`src/rtl/antirebote_multi.sv`:
```
`default_nettype none
// ============================================================================
//  Module      : antirebote_multi
//  Description : N-channel button debouncer. Each channel has a two-flop
//                synchroniser, a stability counter that accepts a new level
//                only after LIMITE consecutive mismatching cycles, one-cycle
//                rise/fall pulses and a long-press flag raised after the
//                filtered level has stayed high for LARGO cycles.
//  Revision    : 1.0 - initial release
// ============================================================================
module antirebote_multi #(
    parameter int N      = 4,
    parameter int LIMITE = 50000,
    parameter int CW     = 16,
    parameter int LARGO  = 100000000,
    parameter int LW     = 27
) (
    input  logic         clk,
    input  logic         rst,
    input  logic [N-1:0] btn_in,
    output logic [N-1:0] btn_out,
    output logic [N-1:0] sube,
    output logic [N-1:0] baja,
    output logic [N-1:0] largo
);

    // Terminal counts; counters stop here so they never wrap.
    localparam logic [CW-1:0] c_lim_m1   = CW'(LIMITE - 1);
    localparam logic [LW-1:0] c_largo_m1 = LW'(LARGO - 1);

    logic [N-1:0] r_s1;
    logic [N-1:0] r_s2;

    // Two-flop synchroniser for the asynchronous button inputs.
    always_ff @(posedge clk or posedge rst) begin
        if (rst) begin
            r_s1 <= '0;
            r_s2 <= '0;
        end else begin
            r_s1 <= btn_in;
            r_s2 <= r_s1;
        end
    end

    generate
        for (genvar gi = 0; gi < N; gi++) begin : g_ch
            logic [CW-1:0] r_cnt;
            logic [LW-1:0] r_lc;
            logic          r_out;
            logic          r_sube;
            logic          r_baja;
            logic          r_largo;
            logic          w_accept;
            logic          w_out_next;

            // A new level is accepted on the LIMITE-th consecutive mismatch.
            assign w_accept   = (r_s2[gi] != r_out) && (r_cnt == c_lim_m1);
            assign w_out_next = w_accept ? r_s2[gi] : r_out;

            // Stability counter, filtered level and edge pulses.
            always_ff @(posedge clk or posedge rst) begin
                if (rst) begin
                    r_cnt  <= '0;
                    r_out  <= 1'b0;
                    r_sube <= 1'b0;
                    r_baja <= 1'b0;
                end else begin
                    r_sube <= 1'b0;
                    r_baja <= 1'b0;
                    if (r_s2[gi] == r_out) begin
                        r_cnt <= '0;
                    end else if (w_accept) begin
                        r_out  <= r_s2[gi];
                        r_cnt  <= '0;
                        r_sube <= r_s2[gi];
                        r_baja <= ~r_s2[gi];
                    end else begin
                        r_cnt <= r_cnt + 1'b1;
                    end
                end
            end

            // Long-press timer; cleared using the next level so the flag
            // drops on the same edge as the filtered output falls.
            always_ff @(posedge clk or posedge rst) begin
                if (rst) begin
                    r_lc    <= '0;
                    r_largo <= 1'b0;
                end else if (!w_out_next) begin
                    r_lc    <= '0;
                    r_largo <= 1'b0;
                end else if (r_out) begin
                    if (r_lc == c_largo_m1) begin
                        r_largo <= 1'b1;
                    end else begin
                        r_lc <= r_lc + 1'b1;
                    end
                end
            end

            assign btn_out[gi] = r_out;
            assign sube[gi]    = r_sube;
            assign baja[gi]    = r_baja;
            assign largo[gi]   = r_largo;
        end
    endgenerate

endmodule
`default_nettype wire

```
`config.mk`:
```
export PLATFORM = asap7
export DESIGN_NAME = antirebote_multi
export DESIGN_NICKNAME = d
export VERILOG_FILES = /design/src/rtl/antirebote_multi.sv
export SDC_FILE = /design/constraint.sdc
export NUM_CORES = 1
export LEC_CHECK = 0
export BUFFER_PORTS_ARGS = -buffer_cell BUFx2_ASAP7_75t_R
export CAP_MARGIN = 20
export CORE_ASPECT_RATIO = 1.2
export CORE_MARGIN = 2
export CORE_UTILIZATION = 30
export CORNER = BC
export DETAILED_ROUTE_END_ITERATION = 10
export SYNTH_ARGS = -nofsm -noshare
export SYNTH_HDL_FRONTEND = slang
export SYNTH_SLANG_ARGS = --single-unit
```
`constraint.sdc`:
```
# times in ps, capacitances in fF
create_clock -name clk -period 570 [get_ports clk]
set_input_delay 28.5 -clock clk [delete_from_list [all_inputs] [get_ports clk]]
set_output_delay 28.5 -clock clk [all_outputs]
set_load 1 [all_outputs]
```
Word-level counts from Yosys, hierarchy flattened. Index checks and enable logic that the tools add are counted.

Logic and storage cells: 130. Flip-flop bits (word level): 196. Bits of input ports: 6.

$add $sub $neg: 8. Equality and inequality tests: 28. Bitwise gates (word level): 4. Mux-type cells: 52. Reductions and logical operators: 12.

Operator list (number): 27-bit 2-to-1 mux (12); 16-bit 2-to-1 mux (8); 27-bit by 1-bit adder with 27-bit output, second input constant (4); 27-bit equality test, second input constant (4); 16-bit by 1-bit adder with 16-bit output, second input constant (4); 16-bit equality test, second input constant (4); 1-bit 2-to-1 mux (32); 2-bit inequality test, second input constant (8); 2-bit AND reduction (8); 2-bit by 1-bit inequality test with 1-bit output, second input constant (4); 1-bit equality test (4); 1-bit logical AND (4); 1-bit inequality test (4); 1-bit NOT (4).

Longest topological paths before layout. Gate-level depths: netlist of the first run.

Depth in word-level cells: 5. Mapped depth: 8. Depth with buffers taken out: 6.

Worst setup path before layout of the first run. Ideal clock, no wire load.

Path kind: register to register. From: register g_ch[3].r_lc[0]. To: register g_ch[3].r_lc[21]. Setup time: 14.5 ps. Required time: 555.5 ps. Data arrival time: 222.6 ps. Period minus slack after synthesis: 237.1 ps. Path buffers: 1. Slack: 332.9 ps. Cell stages (with the launch flop): 7. Path through: DFFASRHQNx1 -> OR5x1 -> OR5x1 -> OR4x1 -> BUFx6f -> XOR2x2 -> AND2x4.

Word-level cells in the longest chain between the ends: 4.

RTL lines: start: declaration (RTL line 48) `logic [LW-1:0] r_lc;`; start signal: assignment (RTL line 96) `r_lc <= r_lc + 1'b1;`; 27-bit by 1-bit adder with 27-bit output (RTL line 96); 27-bit 2-to-1 mux (RTL line 93) `if (r_lc == c_largo_m1) begin`; 27-bit 2-to-1 mux (RTL line 92) `end else if (r_out) begin`; 27-bit 2-to-1 mux (RTL line 89) `end else if (!w_out_next) begin`.

Several ways; a longest one is shown, not always the timed one. The select of a mux whose other input is x is not followed. A chain may end at the register's enable or synchronous reset.

Final worst setup path of the first run.
From: register g_ch[2].r_cnt[0]. To: register g_ch[2].r_lc[23].

Word-level cells in the longest chain between the ends: 5.

RTL lines: start: declaration (RTL line 47) `logic [CW-1:0] r_cnt;`; start signal: assignment (RTL line 78) `r_cnt <= r_cnt + 1'b1;`; 16-bit equality test * (RTL line 57) `assign w_accept = (r_s2[gi] != r_out) && (r_cnt == c_lim_m1);`; 1-bit logical AND * (RTL line 57); 1-bit 2-to-1 mux *; 2-bit inequality test (no line); 2-bit AND reduction (no line); end signal: assignment (RTL line 96); end: declaration (RTL line 48).

Mark *: on every way between the ends. The rest lies on a longest branch, timed or not.

==> out/metrics.cfg, run 1 <==
[worst_setup_path]
worstSetupStartpointType=flip-flop
worst_ep_arrival_time_ps=325
crit_path_end_kind=flip-flop
crit_path_end=g_ch[2].r_lc[23]
reg2regPathDepth=6
r2r_start=g_ch[2].r_cnt[0]
path_max_fanout=27
crit_path_start=g_ch[2].r_cnt[0]
slowest_stage=DFFASRHQNx1
timing.rr.end=g_ch[2].r_lc[23]
worstSetupPathDepth=6
critPathKind=reg -> reg
worst-path-buf-inv=1
cp_top_family=simple AND/OR/NAND/NOR gates
r2r_slack_ps=298
worstPathCellList=OR4x1, NOR2x1, NAND3x1, NAND2x1, INVx1, OA211x2
max_stage_delay_ps=56
critPathRequiredTime_ps=623

[synth]
yosys-top-cells-area=DFFASRHQNx1, AND3x1, OAI21x1
syn_avg_cell_area_um2=0.150
synth_area_um2=149
yosys.area.top_type_share_pct=50.0
synth-adder-area-share_pct=0
yosys.area_share.xor_xnor_pct=4.23
syn_inst=993
synth_warnings=1
ys_types=34
synth_comb_area_leader=simple AND/OR/NAND/NOR gates
ys_seq_elements=196
async_flop_share_pct=100
yosys-top-cells-count=DFFASRHQNx1, AND3x1, INVx1
synth-compound-area-share_pct=10.1
synth_simple_gate_area_share_pct=29.4
synth.most_common_cell=DFFASRHQNx1
yosys.area.top_type=DFFASRHQNx1
synth_ff_type=DFFASRHQNx1
seq_area_frac_synth_pct=50.0

[timing]
worst_pin_slew_ps=140
max_clock_freq_mhz=3680
finalCritPeriodShare_pct=47.7
max_slew_margin_pct=56.2
rsz0062_at_grt=false
hold_violations=0
finClkSkew_ps=6.84
finalCriticalPeriod_ps=272
tns_ps=0
finalMaxSlewViolations=0
setup_viol_count_final=0
layout_setup_ws_ps=298

[global_route]
overflow=0
grt_first_pass_wirelength_um=4090
grt_max_degree=71
track_usage_pct=4.38
grt_pass1_vias=8955

[floorplan]
io_pins=22
die_h_um=28.4
fp-row-count=89
core_um2=487
die_x_um=24.3
start_util_pct=30.6
dieArea_um2=690

[layout]
finalInstanceArea_um2=168
nets=1197
drive_above_1_share_pct=19.8
syn_to_final_growth_pct=13.2
fill_cells=2288
finish.utilization_pct=34.6
diodes=0

[detailed_routing]
drtAntennaViolNets=0
wl_per_cell_um=1.74
viasPerCell=6.81
drt_iter0_markers=202
drt-total-wl_um=2410
drc_errors=0
dr.pass1.iters=4
dr_total_vias=9412

[cts]
tritoncts=built
cts_root_buffer=BUFx8
cts_buffers=17
cts_setup_buffers=0
clkTransAtPathRegs_ps=10
cts_resized=0
htree_num_levels=4
clock_latency_ps=64
cts_sinks=196
cts_buffer_depth=2

[power]
p_total_mw=0.878
p_sw_share_pct=28.8
power_density_nw_per_um2=5210
p_switching_mw=0.253
power_frac_clock_pct=61.6
ir_drop_uv=2830
p_int_mw=0.625
seq_power_share_pct=33.9
comb_power_share_pct=4.5
leakagePower_nw=74.6

[worst_hold_path]
min_path_type=in -> async

[place]
pre_cts_slack_ps=302
dp_hpwl_um=1640
port-buffer-count=21
place_area_um2=160
routabilityCongestion=0.523

[run_status]
status=completed

[job]
maxCapViolCount=0

-- power by group through the flow --
stage / Combinational [mW] / Sequential (mW) / Clock (mW)
floorplan: 0.0311 / 0.304 / 0
global placement: 0.0353 / 0.304 / 0
detailed placement: 0.0365 / 0.304 / 0
CTS: 0.0392 / 0.298 / 0.551
global route: 0.0427 / 0.298 / 0.567
finish: 0.0392 / 0.298 / 0.541
-- how the worst min path moves through the flow --
| stage | depth (start not counted) | slack, ps | endpoint |
|---|---|---|---|
| 5_1_grt | 4 | 3 | r_s1[2] |
| 3_3_place_gp | 1 | 30 | r_s1[3] |
| 4_1_cts | 4 | 2 | r_s1[2] |
| 6_report | 4 | 0.6 | r_s1[2] |
| 2_1_floorplan | 0 | 19 | r_s1[0] |
| 3_5_place_dp | 1 | 30 | r_s1[3] |
-- cell usage in the layout (no fill, tap or decap), types with 22 or more instances in the layout --
cell	instances
AND2x2	41
AND3x1	110
AO21x1	22
BUFx2	41
DFFASRHQNx1	196
INVx1	98
NAND2x1	73
NOR2x1	23
OA211x2	34
OAI21x1	58
OR2x2	35
OR3x1	74
OR4x1	59
TIEHIx1	196
XOR2x2	26
-- tightest hold or removal path, stage by stage --
cell and delay, ps:
BUFx2 10, BUFx2 12, BUFx2 13, INVx3 24
-- layout make-up --
cell class | instances | area (um^2) | share of cell area [%]
clock buffer | 23 | 6.27 | 3.72
clock inverter | 9 | 1.22 | 0.728
inverter | 99 | 4.36 | 2.59
multi-input combinational | 639 | 65.0 | 38.6
sequential | 196 | 74.3 | 44.1
tap | 178 | 5.19 | 3.08
tie | 196 | 8.57 | 5.09
timing repair buffer | 42 | 3.40 | 2.02
-- metrics by stage --
stage	hold WS [ps]	std cells
CTS	1.67	1382
global route	3.18	1382
detailed placement	29.8	1332
finish	0.609	1382
global placement	29.7	1331
floorplan	18.5	1188
-- timing repair --
action                     CTS  global route
hold buffers                18             0
hold endpoints to repair    37             0
setup endpoints to repair    0             0
-- cell families (layout without fill, tap and decap cells) --
| logic type | after synthesis | in the layout |
|---|---|---|
| and+or+nand+nor | 470 | 470 |
| DFF | 196 | 196 |
| buffers and inverters | 157 | 173 |
| AOI/OAI and AO/OA | 130 | 130 |
| xor gates and xnor gates | 39 | 39 |
| other | 1 | 196 |
-- flip-flops by register name (all words and copies together) (netlist names) --
signal	flops
g_ch.r_baja	4
g_ch.r_cnt	64
g_ch.r_largo	4
g_ch.r_lc	108
g_ch.r_out	4
g_ch.r_sube	4
r_s1	4
r_s2	4
-- routing by layer --
metal | vias to the layer above | GRT usage, % | routed length (um)
M1 | 3620 | - | -
M2 | 5446 | 9.50 | 946
M3 | 311 | 9.16 | 1260
M4 | 35 | 1.26 | 146
M5 | 0 | 1.39 | 51
M6 | 0 | 0 | 0
M7 | - | 0 | 0
Note: power is estimated with default switching activity, not from simulation.
==> run 2: changes to the inputs <==
==> constraint.sdc (replaced) <==
# times in ps, capacitances in fF
create_clock -name clk -period 220 [get_ports clk]
set_input_delay 11 -clock clk [delete_from_list [all_inputs] [get_ports clk]]
set_output_delay 11 -clock clk [all_outputs]
set_load 1 [all_outputs]
==> out/metrics.cfg, run 2 (synthesis results as in run 1) <==
[timing]
rsz0062_at_grt=true  ; was false
finalMaxSlewViolations=0  ; unchanged
worst_pin_slew_ps=158  ; was 140 ps
setup_viol_count_final=6  ; was 0
max_clock_freq_mhz=4400  ; was 3680 MHz
max_slew_margin_pct=50.5  ; was 56.2%
hold_violations=0  ; unchanged
finClkSkew_ps=7.31  ; was 6.84 ps
finalCriticalPeriod_ps=227  ; was 272 ps
finalCritPeriodShare_pct=103  ; was 47.7%
layout_setup_ws_ps=-7.28  ; was 298 ps

[run_status]
failed_checks=negative setup slack
status=finished, violations left  ; was completed

[layout]
finish.utilization_pct=37.3  ; was 34.6%
largest_reg_flops=108  ; unchanged
nets=1348  ; was 1,197
reg_top3=g_ch.r_lc (108), g_ch.r_cnt (64)  ; unchanged
final_cells=1533  ; was 1,382
drive_above_1_share_pct=29.2  ; was 19.8%
syn_to_final_growth_pct=22.0  ; was 13.2%
finalInstanceArea_um2=181  ; was 168 um^2
diodes=0  ; unchanged
layout_common_cells=DFFASRHQNx1, TIEHIx1, BUFx3  ; was DFFASRHQNx1, TIEHIx1, AND3x1
largest_register=g_ch.r_lc  ; unchanged

[worst_setup_path]
critPathRequiredTime_ps=265  ; was 623 ps
reg2regPathDepth=6  ; unchanged
r2r_slack_ps=-7  ; was 298 ps
path_max_fanout=4  ; was 27
crit_path_end_kind=flip-flop  ; unchanged
worstSetupStartpointType=flip-flop  ; unchanged
r2r_start=g_ch[3].r_lc[4]  ; was g_ch[2].r_cnt[0]
critPathKind=reg -> reg  ; unchanged
timing.rr.end=g_ch[3].r_lc[17]  ; was g_ch[2].r_lc[23]
worst_ep_arrival_time_ps=272  ; was 325 ps

[power]
p_total_mw=2.22  ; was 0.878 mW
seq_power_share_pct=34.5  ; was 33.9%
leakagePower_nw=96.8  ; was 74.6 nW
comb_power_share_pct=5.4  ; was 4.5%
ir_drop_uv=6660  ; was 2830 uV
power_density_nw_per_um2=12200  ; was 5210 nW/um^2
power_frac_clock_pct=60.1  ; was 61.6%
p_sw_share_pct=29.2  ; was 28.8%
p_int_mw=1.57  ; was 0.625 mW
p_switching_mw=0.648  ; was 0.253 mW

[global_route]
grt_pass1_vias=9482  ; was 8,955
track_usage_pct=4.66  ; was 4.38%
grt_first_pass_wirelength_um=4360  ; was 4090 um
grt_max_degree=45  ; was 71
overflow=0  ; unchanged

[place]
pre_cts_slack_ps=-11.2  ; was 302 ps
placedCellCount=1458  ; was 1,332
dp_hpwl_um=1830  ; was 1640 um
place_area_um2=171  ; was 160 um^2
routabilityCongestion=0.542  ; was 0.523
port-buffer-count=21  ; unchanged

[cts]
clkTransAtPathRegs_ps=12  ; was 10 ps
clock_latency_ps=63  ; was 64 ps
cts_root_buffer=BUFx8  ; unchanged
tritoncts=built  ; unchanged
htree_num_levels=4  ; unchanged
cts_sinks=196  ; unchanged
cts_buffers=17  ; unchanged
cts_buffer_depth=2  ; unchanged

[worst_hold_path]
holdPathEnd=r_s1[2]
min_path_type=in -> reg  ; was in -> async
min_from=btn_in[2]
min_path_cells=6

[detailed_routing]
dr_wl_m4_um=130  ; was 146 um
viasPerCell=6.56  ; was 6.81
drc_errors=0  ; unchanged
dr_total_vias=10100  ; was 9,412
drt_iter0_markers=266  ; was 202
top_layer=M5  ; unchanged
drtAntennaViolNets=0  ; unchanged
wl_m3_um=1410  ; was 1260 um
wl_per_cell_um=1.69  ; was 1.74 um
wl_m2_um=1020  ; was 946 um
drt-total-wl_um=2590  ; was 2410 um
dr.pass1.iters=4  ; unchanged

[floorplan]
core_um2=487  ; unchanged
io_pins=22  ; unchanged
die_x_um=24.3  ; unchanged
fp-row-count=89  ; unchanged
dieArea_um2=690  ; unchanged
die_h_um=28.4  ; unchanged
start_util_pct=30.6  ; unchanged

[job]
maxCapViolCount=0  ; unchanged

-- run 2: worst max path at each step --
stage	to	start
global route	g_ch[3].r_lc[17]	g_ch[3].r_lc[0]
floorplan	g_ch[3].r_lc[21]	g_ch[3].r_lc[0]
finish	g_ch[3].r_lc[17]	g_ch[3].r_lc[4]
detailed placement	g_ch[3].r_lc[17]	g_ch[3].r_lc[3]
CTS	g_ch[3].r_lc[17]	g_ch[3].r_lc[4]
global placement	g_ch[3].r_lc[17]	g_ch[3].r_lc[4]
-- run 2: power by group through the flow --
stage | Combinational (mW) | Clock (mW) | Sequential (mW)
after floorplan | 0.0807 | 0 | 0.788
after global placement | 0.110 | 0 | 0.783
after detailed placement | 0.111 | 0 | 0.783
after CTS | 0.120 | 1.36 | 0.766
after global routing | 0.129 | 1.39 | 0.765
final | 0.120 | 1.33 | 0.766
-- run 2: worst max-delay path: stages, from the launching register on --
cell and delay, ps:
DFFASRHQNx1 43, OR5x1 40, OR5x1 36, BUFx3 18, OR4x1 32, XOR2x2 27, AND2x2 14
-- run 2: cell type report --
class / count / area, um^2
Tap cell: 178 / 5.19
Fill cell: 2294 / 305
Timing Repair Buffer: 191 / 16.8
Sequential cell: 196 / 74.3
Tie cell: 196 / 8.57
Inverter: 99 / 4.40
Multi-Input combinational cell: 641 / 65.3
Clock buffer: 21 / 5.80
Clock inverter: 11 / 0.948
-- run 2: through the flow --
step,TNS (ps),hold slack [ps]
after global placement,-22.8,12.2
after floorplan,-61.7,1.03
after detailed placement,-43.1,12.2
after CTS,-24.7,0.0897
after global routing,-42.1,5.07
final,-11.7,6.37
-- run 2: metal layers --
layer,vias to the layer above,GRT usage [%]
M2,5800,10.0
M1,3927,-
M6,0,0
M5,0,1.14
M4,30,1.08
M3,303,10.3
M7,-,0
-- run 2: what timing repair did --
item / in CTS / in global routing
endpoints found under the hold margin: 48 / 0
hold buffers: 24 / 0
endpoints found under the setup margin: 39 / 25
pin swaps: 12 / 19
setup buffers: 3 / 14
gates cloned: 2 / 0
resized for setup: 4 / 2
